===== src/rtl/uart_rx_fifo_writer.sv =====
// 8N1 UART receiver that pushes each good byte into a downstream FIFO.
// A stop-bit error or a full FIFO at the stop sample produces a one-cycle error pulse instead.
module uart_rx_fifo_writer #(
   parameter int CLKS_PER_BIT = 5208
) (
   input  logic       clk,
   input  logic       rst,
   input  logic       serial_in,
   input  logic       fifo_full,
   output logic       fifo_write,
   output logic [7:0] fifo_data_in,
   output logic       rx_busy,
   output logic       frame_err,
   output logic       overrun_err
);

   localparam logic [15:0] HALF_CNT = 16'((CLKS_PER_BIT - 1) / 2);
   localparam logic [15:0] FULL_CNT = 16'(CLKS_PER_BIT - 1);

   typedef enum logic [2:0] {IDLE, START, DATA, STOP, BREAK} state_t;

   state_t      state_q;
   logic        sync1_q, rx_s_q;
   logic [15:0] clock_count_q;
   logic [2:0]  bit_index_q;
   logic [7:0]  shift_q;
   logic [7:0]  data_q;
   logic        fifo_write_q, frame_err_q, overrun_err_q, rx_busy_q;

   always_ff @(posedge clk or posedge rst) begin
      if (rst) begin
         state_q       <= IDLE;
         sync1_q       <= 1'b1;
         rx_s_q        <= 1'b1;
         clock_count_q <= '0;
         bit_index_q   <= '0;
         shift_q       <= '0;
         data_q        <= '0;
         fifo_write_q  <= 1'b0;
         frame_err_q   <= 1'b0;
         overrun_err_q <= 1'b0;
         rx_busy_q     <= 1'b0;
      end else begin
         sync1_q       <= serial_in;
         rx_s_q        <= sync1_q;
         fifo_write_q  <= 1'b0;
         frame_err_q   <= 1'b0;
         overrun_err_q <= 1'b0;
         case (state_q)
            IDLE: begin
               clock_count_q <= '0;
               bit_index_q   <= '0;
               if (!rx_s_q) begin
                  state_q   <= START;
                  rx_busy_q <= 1'b1;
               end
            end
            START: begin
               if (clock_count_q == HALF_CNT) begin
                  clock_count_q <= '0;
                  if (!rx_s_q) begin
                     state_q <= DATA;
                  end else begin
                     state_q   <= IDLE;
                     rx_busy_q <= 1'b0;
                  end
               end else begin
                  clock_count_q <= clock_count_q + 16'd1;
               end
            end
            DATA: begin
               if (clock_count_q == FULL_CNT) begin
                  clock_count_q        <= '0;
                  shift_q[bit_index_q] <= rx_s_q;
                  if (bit_index_q == 3'd7) begin
                     bit_index_q <= '0;
                     state_q     <= STOP;
                  end else begin
                     bit_index_q <= bit_index_q + 3'd1;
                  end
               end else begin
                  clock_count_q <= clock_count_q + 16'd1;
               end
            end
            STOP: begin
               if (clock_count_q == FULL_CNT) begin
                  clock_count_q <= '0;
                  // fifo_full only matters in this one sample cycle
                  if (rx_s_q) begin
                     state_q   <= IDLE;
                     rx_busy_q <= 1'b0;
                     if (!fifo_full) begin
                        fifo_write_q <= 1'b1;
                        data_q       <= shift_q;
                     end else begin
                        overrun_err_q <= 1'b1;
                     end
                  end else begin
                     frame_err_q <= 1'b1;
                     state_q     <= BREAK;
                  end
               end else begin
                  clock_count_q <= clock_count_q + 16'd1;
               end
            end
            BREAK: begin
               if (rx_s_q) begin
                  state_q   <= IDLE;
                  rx_busy_q <= 1'b0;
               end
            end
            default: begin
               state_q   <= IDLE;
               rx_busy_q <= 1'b0;
            end
         endcase
      end
   end

   assign fifo_write   = fifo_write_q;
   assign fifo_data_in = data_q;
   assign rx_busy      = rx_busy_q;
   assign frame_err    = frame_err_q;
   assign overrun_err  = overrun_err_q;

endmodule


===== config.mk =====
export PLATFORM = asap7
export DESIGN_NAME = uart_rx_fifo_writer
export DESIGN_NICKNAME = d
export VERILOG_FILES = /design/src/rtl/uart_rx_fifo_writer.sv
export SDC_FILE = /design/constraint.sdc
export NUM_CORES = 1
export LEC_CHECK = 0
export ABC_AREA = 1
export BUFFER_PORTS_ARGS = -buffer_cell BUFx2_ASAP7_75t_R
export CAP_MARGIN = 20
export CORE_MARGIN = 1
export CORE_UTILIZATION = 30
export CORNER = BC
export CTS_CLUSTER_DIAMETER = 10
export DETAILED_ROUTE_END_ITERATION = 8
export HOLD_SLACK_MARGIN = 12.0
export PLACE_DENSITY = 0.49
export SYNTH_ARGS = -nofsm -noshare
export SYNTH_HDL_FRONTEND = slang
export SYNTH_SLANG_ARGS = --single-unit

===== constraint.sdc =====
# times in ps, capacitances in fF
create_clock -name clk -period 350 [get_ports clk]
set_input_delay 35 -clock clk [delete_from_list [all_inputs] [get_ports clk]]
set_output_delay 35 -clock clk [all_outputs]
set_load 1 [all_outputs]

# Word level (Yosys, flattened, before mapping)

Index checks and enable logic that the tools add are counted.

Shift-type cells: 0
Order comparisons: 2
Eq/ne operators: 13
Multipliers: 0
Div/mod/pow operators: 0
Mux-type cells: 34
Add/sub/neg operators: 2
Reduce and logical (&&, ||, !) cells: 10
Bitwise logic cells: 2

Operators with widths:

| kind                                                              | number |
|---|---|
| one-hot mux 16 bit (3 select lines)                               | 1 |
| two-way mux 16 bit                                                | 2 |
| two-way mux 3 bit                                                 | 9 |
| adder 16 x 1 -> 16 bit, second input constant                     | 1 |
| equality test 16 x 12 -> 1 bit, second input constant             | 1 |
| equality test 16 x 13 -> 1 bit, second input constant             | 1 |
| two-way mux 1 bit                                                 | 16 |
| one-hot mux 3 bit (5 select lines)                                | 1 |
| inequality test 2 bit, second input constant                      | 6 |
| bitwise mux 8 bit                                                 | 1 |
| AND reduction 4 bit                                               | 2 |
| equality test 3 x 2 -> 1 bit, second input constant               | 2 |
| equality test 3 bit, second input constant                        | 2 |
| one-hot mux 3 bit (2 select lines)                                | 1 |
| AND reduction 6 bit                                               | 1 |
| one-hot mux 1 bit (5 select lines)                                | 1 |
| less-than comparator 3 x 4 -> 1 bit, second input constant        | 1 |
| AND reduction 2 bit                                               | 2 |
| adder 3 x 1 -> 3 bit, second input constant                       | 1 |
| demux 1 bit (select 3 bit)                                        | 1 |
| equality test 3 x 1 -> 1 bit, second input constant               | 1 |
| greater-or-equal comparator 3 x 1 -> 1 bit, second input constant | 1 |
| logical NOT 3 bit                                                 | 1 |
| nonzero test 3 bit                                                | 1 |
| 5 further kinds                                                   | 6 |

Logic and storage cells: 74
Memories: 0
Bits in latches: 0
Flip-flop bits (word level): 44
Memory bits (writable): 0
Bits of input ports: 4
ROM bits: 0
Output and inout bits: 12

# Logic depth before layout (Yosys ltp)

Gate-level depths: netlist of the first run.

Depth after elaboration: 5
Mapped depth: 10
Mapped depth without buffers: 10

# Worst setup path before layout of the first run

OpenSTA, ideal clock, no wires.

Path type: reg-to-reg
Start point: register clock_count_q[6]
End point: register clock_count_q[9]
Data arrival time: 187.5 ps
Data required time: 335.3 ps
Library setup time: 14.7 ps
Path buffers: 1
Cell stages (with the launch flop): 10
Slack: 147.8 ps
Period minus slack after synthesis: 202.2 ps
Path through: DFFASRHQNx1 -> INVx2 -> NAND2x1 -> NOR2x1 -> NAND3x2 -> NOR2x2 -> NOR2x2 -> NOR2x2 -> BUFx12f -> NOR2x2

Cells in the longest elaborated chain, start to end: 3
Elaborated cells on any way between the ends: 6
Classes of those cells: add/sub: 1; eq/ne: 2; mux: 3

RTL lines:

| what                                           | RTL line    | text |
|---|---|---|
| start: declaration                             | 24          | `logic [15:0] clock_count_q;` |
| start signal: assignment                       | 68          | `clock_count_q <= clock_count_q + 16'd1;` |
| start signal: assignment                       | 82          | `clock_count_q <= clock_count_q + 16'd1;` |
| start signal: assignment                       | 103         | `clock_count_q <= clock_count_q + 16'd1;` |
| adder 16 x 1 -> 16 bit (tied with other cells) | 68, 82, 103 |  |
| two-way mux 16 bit, on equally long branches   | 59, 72, 86  |  |
| one-hot mux 16 bit (3 select lines) *          | 49          | `case (state_q)` |

Every way passes the cells marked *; elsewhere a longest branch is shown, timed or not.
A chain may end at the register's enable or synchronous reset.

# Worst setup path in the final report of the first run

Start point: register clock_count_q[3]
End point: register clock_count_q[11]

Same word-level chain as after synthesis.

==> results of run 1 <==
[report_power, final]
part | switching, uW | internal, uW
sequential | 0.755 | 109
clock | 66.0 | 75.1
combinational | 10.3 | 2.79
total | 77.1 | 187
[synthesized netlist by cell type (all sizes together), types with 3 or more instances]
| cell type | instances | area share (%) |
|---|---|---|
| INV | 65 | 6.8 |
| BUF | 9 | 2.7 |
| AND3 | 20 | 4.0 |
| DFFASRHQN | 44 | 39 |
| OAI21 | 16 | 4.3 |
| AO21 | 17 | 3.5 |
| AND4 | 3 | 0.71 |
| NAND3 | 11 | 4.4 |
| AND2 | 8 | 1.8 |
| AOI21 | 8 | 2.2 |
| OR3 | 3 | 0.67 |
| NAND2 | 39 | 8.4 |
| NOR2 | 52 | 13 |
| NOR3 | 10 | 4.0 |
| XOR2 | 10 | 3.7 |
[path summary, 6_finish.rpt]
check / start / to / slack (ps) / depth (start not counted)
max reg2reg: clock_count_q[3]$_DFFE_PP0P_ / clock_count_q[11]$_DFFE_PP0P_ / 117 / 8
min in group clk: serial_in / sync1_q$_DFF_PP1_ / 23 / 4
min: rst / clock_count_q[3]$_DFFE_PP0P_ / 20 / 2
max in group asynchronous: rst / state_q[0]$_DFFE_PP0P_ / 254 / 3
min reg2reg: sync1_q$_DFF_PP1_ / rx_s_q$_DFF_PP1_ / 31 / 1
max: clock_count_q[3]$_DFFE_PP0P_ / clock_count_q[11]$_DFFE_PP0P_ / 117 / 8
[through the flow]
step	hold WS [ps]	power [uW]	instances
after floorplan	25.0	124	364
after global placement	31.4	126	459
after detailed placement	31.3	126	459
after CTS	21.5	270	472
after global routing	21.3	276	472
final	20.3	264	472
[sequential cells by signal (all words and copies together) (netlist names)]
register	count
shift_q	8
rx_busy	1
frame_err	1
fifo_write	1
bit_index_q	3
fifo_data_in	8
overrun_err	1
sync1_q	1
clock_count_q	16
state_q	3
rx_s_q	1
[layer usage]
layer,wire [um],part of all wire (%),vias to the layer above
M5,15,2.2,0
M1,-,-,1064
M4,31,4.5,12
M2,308,44,1472
M6,0,0,0
M3,338,49,56
M7,0,0,-
[logic make-up (layout without fill, tap and decap cells)]
logic type             after synthesis  after routing  synth area share (%)
XOR/XNOR                            11             11                  4.08
buffers and inverters               74             94                  9.48
other                                1             44                 0.101
AND/OR/NAND/NOR                    148            148                  37.2
AO/OA/AOI/OAI                       43             43                  10.5
flip-flops                          44             44                  38.6
[critical path, stage by stage, from the launching register on]
cell and delay, ps:
DFFASRHQNx1 61, INVx1 20, NAND2x1 14, NOR2x1 12
NAND3x1 14, OAI21x1 12, NAND2x1 18, NOR2x2 48
NOR2x1 15
[layout make-up]
type | count | area [um2] | area share [%]
Multi-Input combinational cell | 202 | 22.4 | 45.6
Sequential cell | 44 | 16.7 | 33.9
Inverter | 65 | 2.95 | 5.99
Tap cell | 88 | 2.57 | 5.22
Tie cell | 44 | 1.92 | 3.92
Timing Repair Buffer | 21 | 1.55 | 3.15
Clock buffer | 7 | 0.977 | 1.99
Clock inverter | 1 | 0.102 | 0.208
==> qor.yml, run 1 <==
status: "finished, final reports clean"
avgViaCountPerCell: 5.52
setup-tns-final_ps: 0
ys_ff_latch: 44
fin_nets: 387
synthesis.area_um2: 43.2
vias: 2604
cts_resized: 0
netlist_instances: 321
p_leak_uw: 0.0240
finalHoldViolCount: 0
yosys.cell_types.count: 33
async_flop_share_pct: 100
cts_buffers: 5
rsz0062_at_grt: "no"
path_clk_slew_ps: 19
dr.pass1.iters: 3
drt_wl_total_um: 694
synth.avg_cell_area_um2: 0.135
gp_congestion: 0.516
endpoint_kind: "register"
final_cell_mix: "INVx1, DFFASRHQNx1, TIEHIx1"
grt-ovfl-total: 0
fin_crit_ps: 233
worstSetupStartpointType: "register"
drt_iter0_markers: 62
tightest_slew_ps: 133
grt_pass1_vias: 2505
ios: 16
final.fill_count: 707
n_antenna_cell: 0
synth_warnings: 1
tritoncts: "done"
ant_nets: 0
hp-class: "in2async"
dpl_worst_slack_ps: 119
maxCapViolations: 0
crit_arrival_ps: 263
holdBufCountCts: 5
crit_type: "reg2reg"
finalCritPeriodShare_pct: 66.6
finClkSkew_ps: 2.99
post_drt_wl_per_cell_um: 1.47
core_area_um2: 142
grt_max_degree: 27
synthFlopType: "DFFASRHQNx1"
die_w_um: 14.0
layout-drive-gt1-share_pct: 20.3
top_usage_layer: "M2"
m4_usage_pct: 1.73
grtUsagem2_pct: 11.4
crit_required_ps: 380
finalSetupViolCount: 0
relSlewSlack_pct: 58.5
start_util_pct: 30.5
grt_usage_pct: 4.85
io_buffers: 15
utilization_pct: 34.7
drv_slew: 0
dp_hpwl_um: 544
area_delta_synth_final_pct: 13.7
powerDensity_nw_per_um2: 5380
crit_fanout: 14
mostFrequentLayoutCell: "INVx1"
timing.final.ws_setup_ps: 117
grt_pass1_wl_um: 1210
cts_buffer_depth: 2
use_m3_pct: 9.19
placed_area_um2: 47.7
seq_area_frac_synth_pct: 38.6
dieArea_um2: 196
cts_setup_buffers: 0
max_freq_mhz: 4290
drcViolationCount: 0
final_cell_area_um2: 49.1
die_h_um: 14.0
clock_latency_ps: 44
ir_worst_vdd_uv: 1650
clk_root_buffer_cell: "BUFx4"
h-tree-depth: 2
clock-sinks: 44
rows: 44
Power figures use the tool's default switching activity.
==> inputs of run 2 (changes only) <==
--- a/config.mk
+++ b/config.mk
@@ -14,7 +14,7 @@
 export CTS_CLUSTER_DIAMETER = 10
 export DETAILED_ROUTE_END_ITERATION = 8
 export HOLD_SLACK_MARGIN = 12.0
-export PLACE_DENSITY = 0.49
+export PLACE_DENSITY = 0.51
 export SYNTH_ARGS = -nofsm -noshare
 export SYNTH_HDL_FRONTEND = slang
 export SYNTH_SLANG_ARGS = --single-unit
==> constraint.sdc (replaced) <==
# times in ps, capacitances in fF
create_clock -name clk -period 190 [get_ports clk]
set_input_delay 19 -clock clk [delete_from_list [all_inputs] [get_ports clk]]
set_output_delay 19 -clock clk [all_outputs]
set_load 1 [all_outputs]
==> qor.yml, run 2 (synthesis gave the netlist of run 1 again) <==
placed_cells: 511
seq_area_um2: 16.7
max_freq_mhz: 5150
avgViaCountPerCell: 5.40
r2r_slack_ps: -4
grt-ovfl-total: 0
dp_hpwl_um: 626
rows: 44
rsz0062_at_grt: "yes"
finalSetupViolCount: 9
drt_iter0_markers: 36
finalCritPeriodShare_pct: 102
die_h_um: 14.0
die_w_um: 14.0
layout-drive-gt1-share_pct: 34.7
area_delta_synth_final_pct: 29.4
dr.pass1.iters: 3
gp_congestion: 0.540
timing.final.ws_setup_ps: -4.25
drt_wl_total_um: 775
finClkSkew_ps: 2.86
hp-class: "in2async"
maxCapViolations: 0
endpoint_kind: "register"
largest-register: "clock_count_q"
p_leak_uw: 0.0344
clock_latency_ps: 44
drv_slew: 0
timing.rr.start: "clock_count_q[1]$_DFFE_PP0P_"
crit_type: "reg2reg"
cts_buffers: 5
largest_register_ffs: 16
path_clk_slew_ps: 21
drcViolationCount: 0
start_util_pct: 30.5
tritoncts: "done"
status: "finished, violations left"
clk_root_buffer_cell: "BUFx4"
dieArea_um2: 196
placed_area_um2: 52.8
n_antenna_cell: 0
mostFrequentLayoutCell: "BUFx3"
final_cell_mix: "BUFx3, INVx1, DFFASRHQNx1, TIEHIx1, NOR2x1"
final_cell_area_um2: 55.9
post_drt_wl_per_cell_um: 1.43
finalHoldViolCount: 0
crit_fanout: 5
ios: 16
crit_required_ps: 221
violations: "negative setup slack"
ff2ff_path_depth: 7
powerDensity_nw_per_um2: 8200
whs_ps: 16.0
relSlewSlack_pct: 80.1
h-tree-depth: 2
multi_input_area_um2: 22.7
clock-sinks: 44
tightest_slew_ps: 63.8
grt_max_degree: 27
cts_buffer_depth: 2
ant_nets: 0
io_buffers: 15
crit_arrival_ps: 225
fin_crit_ps: 194
fin_nets: 458
reg2reg_to: "clock_count_q[12]$_DFFE_PP0P_"
grt_usage_pct: 5.24
grt_pass1_wl_um: 1300
vias: 2933
final.fill_count: 751
worstSetupStartpointType: "register"
instances_no_fill: 543
ir_worst_vdd_uv: 3080
grt_pass1_vias: 2795
core_area_um2: 142
[run 2: cell count changes in the layout (fill, tap and decap cells not counted), moves of 2 or more]
| cell | before | now |
|---|---|---|
| BUFx3 | 1 | 59 |
| BUFx6f | 0 | 8 |
| BUFx2 | 20 | 26 |
| INVx1 | 61 | 58 |
| INVx2 | 3 | 6 |
| AND3x1 | 20 | 18 |
| NAND2x1 | 35 | 33 |
| NAND2x2 | 4 | 6 |
[run 2: routing by layer]
metal | share of wire, % | routed length [um] | global-route usage [%] | up-vias
M5 | 1.8 | 14 | 1.53 | 0
M4 | 4.0 | 31 | 1.32 | 12
M1 | - | - | - | 1206
M2 | 43 | 330 | 11.9 | 1651
M3 | 51 | 399 | 10.7 | 64
M7 | 0 | 0 | 0 | -
M6 | 0 | 0 | 0 | 0
[run 2: worst max-delay path by stage]
stage	from	endpoint	slack, ps	cells past startpoint
floorplan	clock_count_q[6]$_DFFE_PP0P_	clock_count_q[9]$_DFFE_PP0P_	-12	9
global placement	clock_count_q[2]$_DFFE_PP0P_	clock_count_q[12]$_DFFE_PP0P_	-5	7
detailed placement	clock_count_q[2]$_DFFE_PP0P_	clock_count_q[12]$_DFFE_PP0P_	-8	7
CTS	clock_count_q[1]$_DFFE_PP0P_	clock_count_q[12]$_DFFE_PP0P_	-4	7
global route	clock_count_q[1]$_DFFE_PP0P_	clock_count_q[12]$_DFFE_PP0P_	-9	7
finish	clock_count_q[1]$_DFFE_PP0P_	clock_count_q[12]$_DFFE_PP0P_	-4	7
[run 2: timing repair]
action,4_1_cts,5_1_grt
hold buffers,10,0
hold endpoints to repair,9,0
setup buffers,14,3
setup endpoints to repair,34,29
resized for setup,1,3
pin swaps,11,13
[run 2: through the flow]
| stage | power (uW) | util (%) | setup TNS, ps | setup slack, ps |
|---|---|---|---|---|
| 6_report | 458 | 39.4 | -13.6 | -4.25 |
| 5_1_grt | 478 | 39.4 | -133 | -8.69 |
| 4_1_cts | 466 | 39.4 | -16.7 | -3.53 |
| 3_5_place_dp | 234 | 37.2 | -134 | -8.25 |
| 3_3_place_gp | 234 | 37.2 | -64.1 | -5.31 |
| 2_1_floorplan | 228 | - | -234 | -11.9 |
[run 2: where the power goes]
group,total (uW),internal (uW),switching [uW]
Clock,227,108,119
Combinational,28.8,8.00,20.8
Sequential,202,202,0.785
Total,458,318,141
[run 2: area by class of cell]
cell class | count | area share, %
Timing Repair Buffer | 92 | 14.6
Sequential cell | 44 | 29.8
Inverter | 65 | 5.35
Tap cell | 88 | 4.59
Tie cell | 44 | 3.44
Multi-Input combinational cell | 202 | 40.6
Clock inverter | 1 | 0.130
Clock buffer | 7 | 1.46
[run 2: worst max-delay path: stages, from the launching register on]
cell and delay (ps):
DFFASRHQNx1 57, NOR3x2 26, NAND2x1 21, NOR2x2 13
AND2x4 18, NAND2x1 12, XOR2x2 25, NOR2x2 7
==> inputs of run 3 (changes only) <==
--- a/config.mk
+++ b/config.mk
@@ -9,12 +9,13 @@
 export BUFFER_PORTS_ARGS = -buffer_cell BUFx2_ASAP7_75t_R
 export CAP_MARGIN = 20
 export CORE_MARGIN = 1
-export CORE_UTILIZATION = 30
+export CORE_UTILIZATION = 55
 export CORNER = BC
 export CTS_CLUSTER_DIAMETER = 10
+export CTS_CLUSTER_SIZE = 8
 export DETAILED_ROUTE_END_ITERATION = 8
 export HOLD_SLACK_MARGIN = 12.0
-export PLACE_DENSITY = 0.51
+export PLACE_DENSITY = 0.88
 export SYNTH_ARGS = -nofsm -noshare
 export SYNTH_HDL_FRONTEND = slang
 export SYNTH_SLANG_ARGS = --single-unit
==> qor.yml, run 3 (synthesis gave the netlist of run 1 again) <==
p_int_uw: 259
grt_max_degree: 18
io_buffers: 15
violations: "negative setup slack"
drv_slew: 0
holdPathEnd: "sync1_q$_DFF_PP1_"
ir_worst_vdd_uv: 3000
status: "finished, violations left"
grt_pass1_vias: 2841
path_cells: "INVx1 -> NAND2x1 -> NOR2x1 -> NAND3x1 -> OAI21x1 -> NAND2x1 -> NOR2x2 -> BUFx6f -> NOR2x2"
fin_crit_ps: 201
max_stage_delay_ps: 57
crit_type: "reg2reg"
crit_arrival_ps: 229
p_sw_share_pct: 37.1
path_clk_slew_ps: 35
die_w_um: 10.9
p_switching_uw: 153
crit_fanout: 7
gp_congestion: 0.606
drt_iter0_markers: 78
p_leak_uw: 0.0340
avgViaCountPerCell: 5.86
max_freq_mhz: 4970
drcViolationCount: 0
crit_required_ps: 218
hp-class: "in2reg"
hp-start: "serial_in"
area_delta_synth_final_pct: 28.1
finClkSkew_ps: 5.04
whs_ps: 18.7
largest_register_ffs: 16
n_antenna_cell: 0
hold_depth: 5
placed_cells: 482
reg2reg_to: "clock_count_q[2]$_DFFE_PP0P_"
final_cell_mix: "INVx1, BUFx3, DFFASRHQNx1, TIEHIx1, NOR2x1"
relSlewSlack_pct: 63.3
vias: 3020
critPathSlowestCell: "DFFASRHQNx1"
worst-path-buf-inv: 2
finalCritPeriodShare_pct: 106
tightest_slew_ps: 117
cts_buffer_depth: 2
clock-sinks: 44
grt_pass1_wl_um: 1290
finalSetupViolCount: 30
post_drt_wl_per_cell_um: 1.53
dr.pass1.iters: 4
start_util_pct: 56.8
grt-ovfl-total: 0
core_area_um2: 76.0
cts_buffers: 5
instances_no_fill: 515
dieArea_um2: 118
comb_power_share_pct: 7.2
ff2ff_path_depth: 9
drt_wl_total_um: 790
p_seq_share_pct: 49.0
timing.final.ws_setup_ps: -11.0
maxCapViolations: 0
worstSetupStartpointType: "register"
grt_usage_pct: 8.17
clk_root_buffer_cell: "BUFx2"
die_h_um: 10.9
ant_nets: 0
rsz0062_at_grt: "yes"
pwr-share-clk_pct: 43.8
timing.rr.start: "clock_count_q[11]$_DFFE_PP0P_"
ios: 16
clock_latency_ps: 43
endpoint_kind: "register"
r2r_slack_ps: -11
fin_nets: 454
layout-drive-gt1-share_pct: 36.6
tritoncts: "done"
dp_hpwl_um: 580
h-tree-depth: 2
finalHoldViolCount: 0
largest-register: "clock_count_q"
powerDensity_nw_per_um2: 7450
rows: 32
critical-path-top-delay-family: "simple AND/OR/NAND/NOR gates"
run 3: cell count changes in the layout (fill, tap and decap cells not counted), moves of 2 or more:
cell     change
INVx1        -2
INVx2        +2
NOR2x2       +3
NOR2x1       -3
NOR3x2       +2
BUFx4        -5
BUFx2        +3
NAND2x2      +3
BUFx3        -3
INVx5        +2
NAND2x1      -3
NOR3x1       -2
run 3: worst max-delay path by stage:
stage | startpoint | endpoint | cells past startpoint | slack (ps)
5_1_grt | clock_count_q[11]$_DFFE_PP0P_ | clock_count_q[2]$_DFFE_PP0P_ | 8 | -15
6_report | clock_count_q[11]$_DFFE_PP0P_ | clock_count_q[2]$_DFFE_PP0P_ | 9 | -11
4_1_cts | clock_count_q[11]$_DFFE_PP0P_ | clock_count_q[2]$_DFFE_PP0P_ | 9 | -6
3_3_place_gp | clock_count_q[2]$_DFFE_PP0P_ | clock_count_q[12]$_DFFE_PP0P_ | 7 | -0.8
2_1_floorplan | clock_count_q[6]$_DFFE_PP0P_ | clock_count_q[9]$_DFFE_PP0P_ | 9 | -12
3_5_place_dp | clock_count_q[2]$_DFFE_PP0P_ | clock_count_q[12]$_DFFE_PP0P_ | 7 | -5
run 3: what timing repair did:
action | CTS | global route
setup buffers | 11 | 8
hold buffers | 9 | 0
cloned | 0 | 1
pin swaps | 9 | 16
endpoints found under the hold margin | 13 | 0
resized for setup | 6 | 14
setup endpoints to repair | 37 | 39
run 3: power by group through the flow:
stage / logic, uW / clock network (uW) / registers, uW
2_1_floorplan: 19.3 / 0 / 208
3_3_place_gp: 25.4 / 0 / 209
3_5_place_dp: 25.8 / 0 / 209
4_1_cts: 29.3 / 183 / 202
5_1_grt: 31.7 / 193 / 202
6_report: 29.9 / 181 / 202
run 3: metrics by stage:
| stage | setup TNS (ps) | power [uW] | setup WS, ps | util, % | instance area, um2 |
|---|---|---|---|---|---|
| 2_1_floorplan | -234 | 228 | -11.9 | - | 45.4 |
| 3_3_place_gp | -0.829 | 234 | -0.829 | 67.6 | 51.4 |
| 3_5_place_dp | -11.1 | 235 | -4.92 | 67.6 | 51.4 |
| 4_1_cts | -62.6 | 414 | -6.03 | 70.8 | 53.9 |
| 5_1_grt | -336 | 427 | -14.9 | 72.8 | 55.4 |
| 6_report | -131 | 413 | -11.0 | 72.8 | 55.4 |
run 3: final cells by class:
| type | count | area, um2 |
|---|---|---|
| inverter | 65 | 3.02 |
| tap | 64 | 1.87 |
| clock buffer | 5 | 0.365 |
| fill | 341 | 20.7 |
| timing repair buffer | 88 | 7.79 |
| clock inverter | 3 | 0.277 |
| sequential | 44 | 16.7 |
| tie | 44 | 1.92 |
| multi-input combinational | 202 | 23.5 |
run 3: worst reg2reg max path, delay by kind of cell (launching register included):
family                 cells  stage delay, ps
AOI/OAI and AO/OA          1              12
buffers and inverters      2              34
DFF                        1              57
and+or+nand+nor            6              85
run 3: routing by layer:
metal  wire length (um)  up-vias  GRT usage, %
M7                    0        -             0
M6                    0        0             0
M5                   13        0          1.81
M4                   63       14          1.27
M3                  425      161          17.5
M2                  287     1649          19.0
M1                    -     1196             -
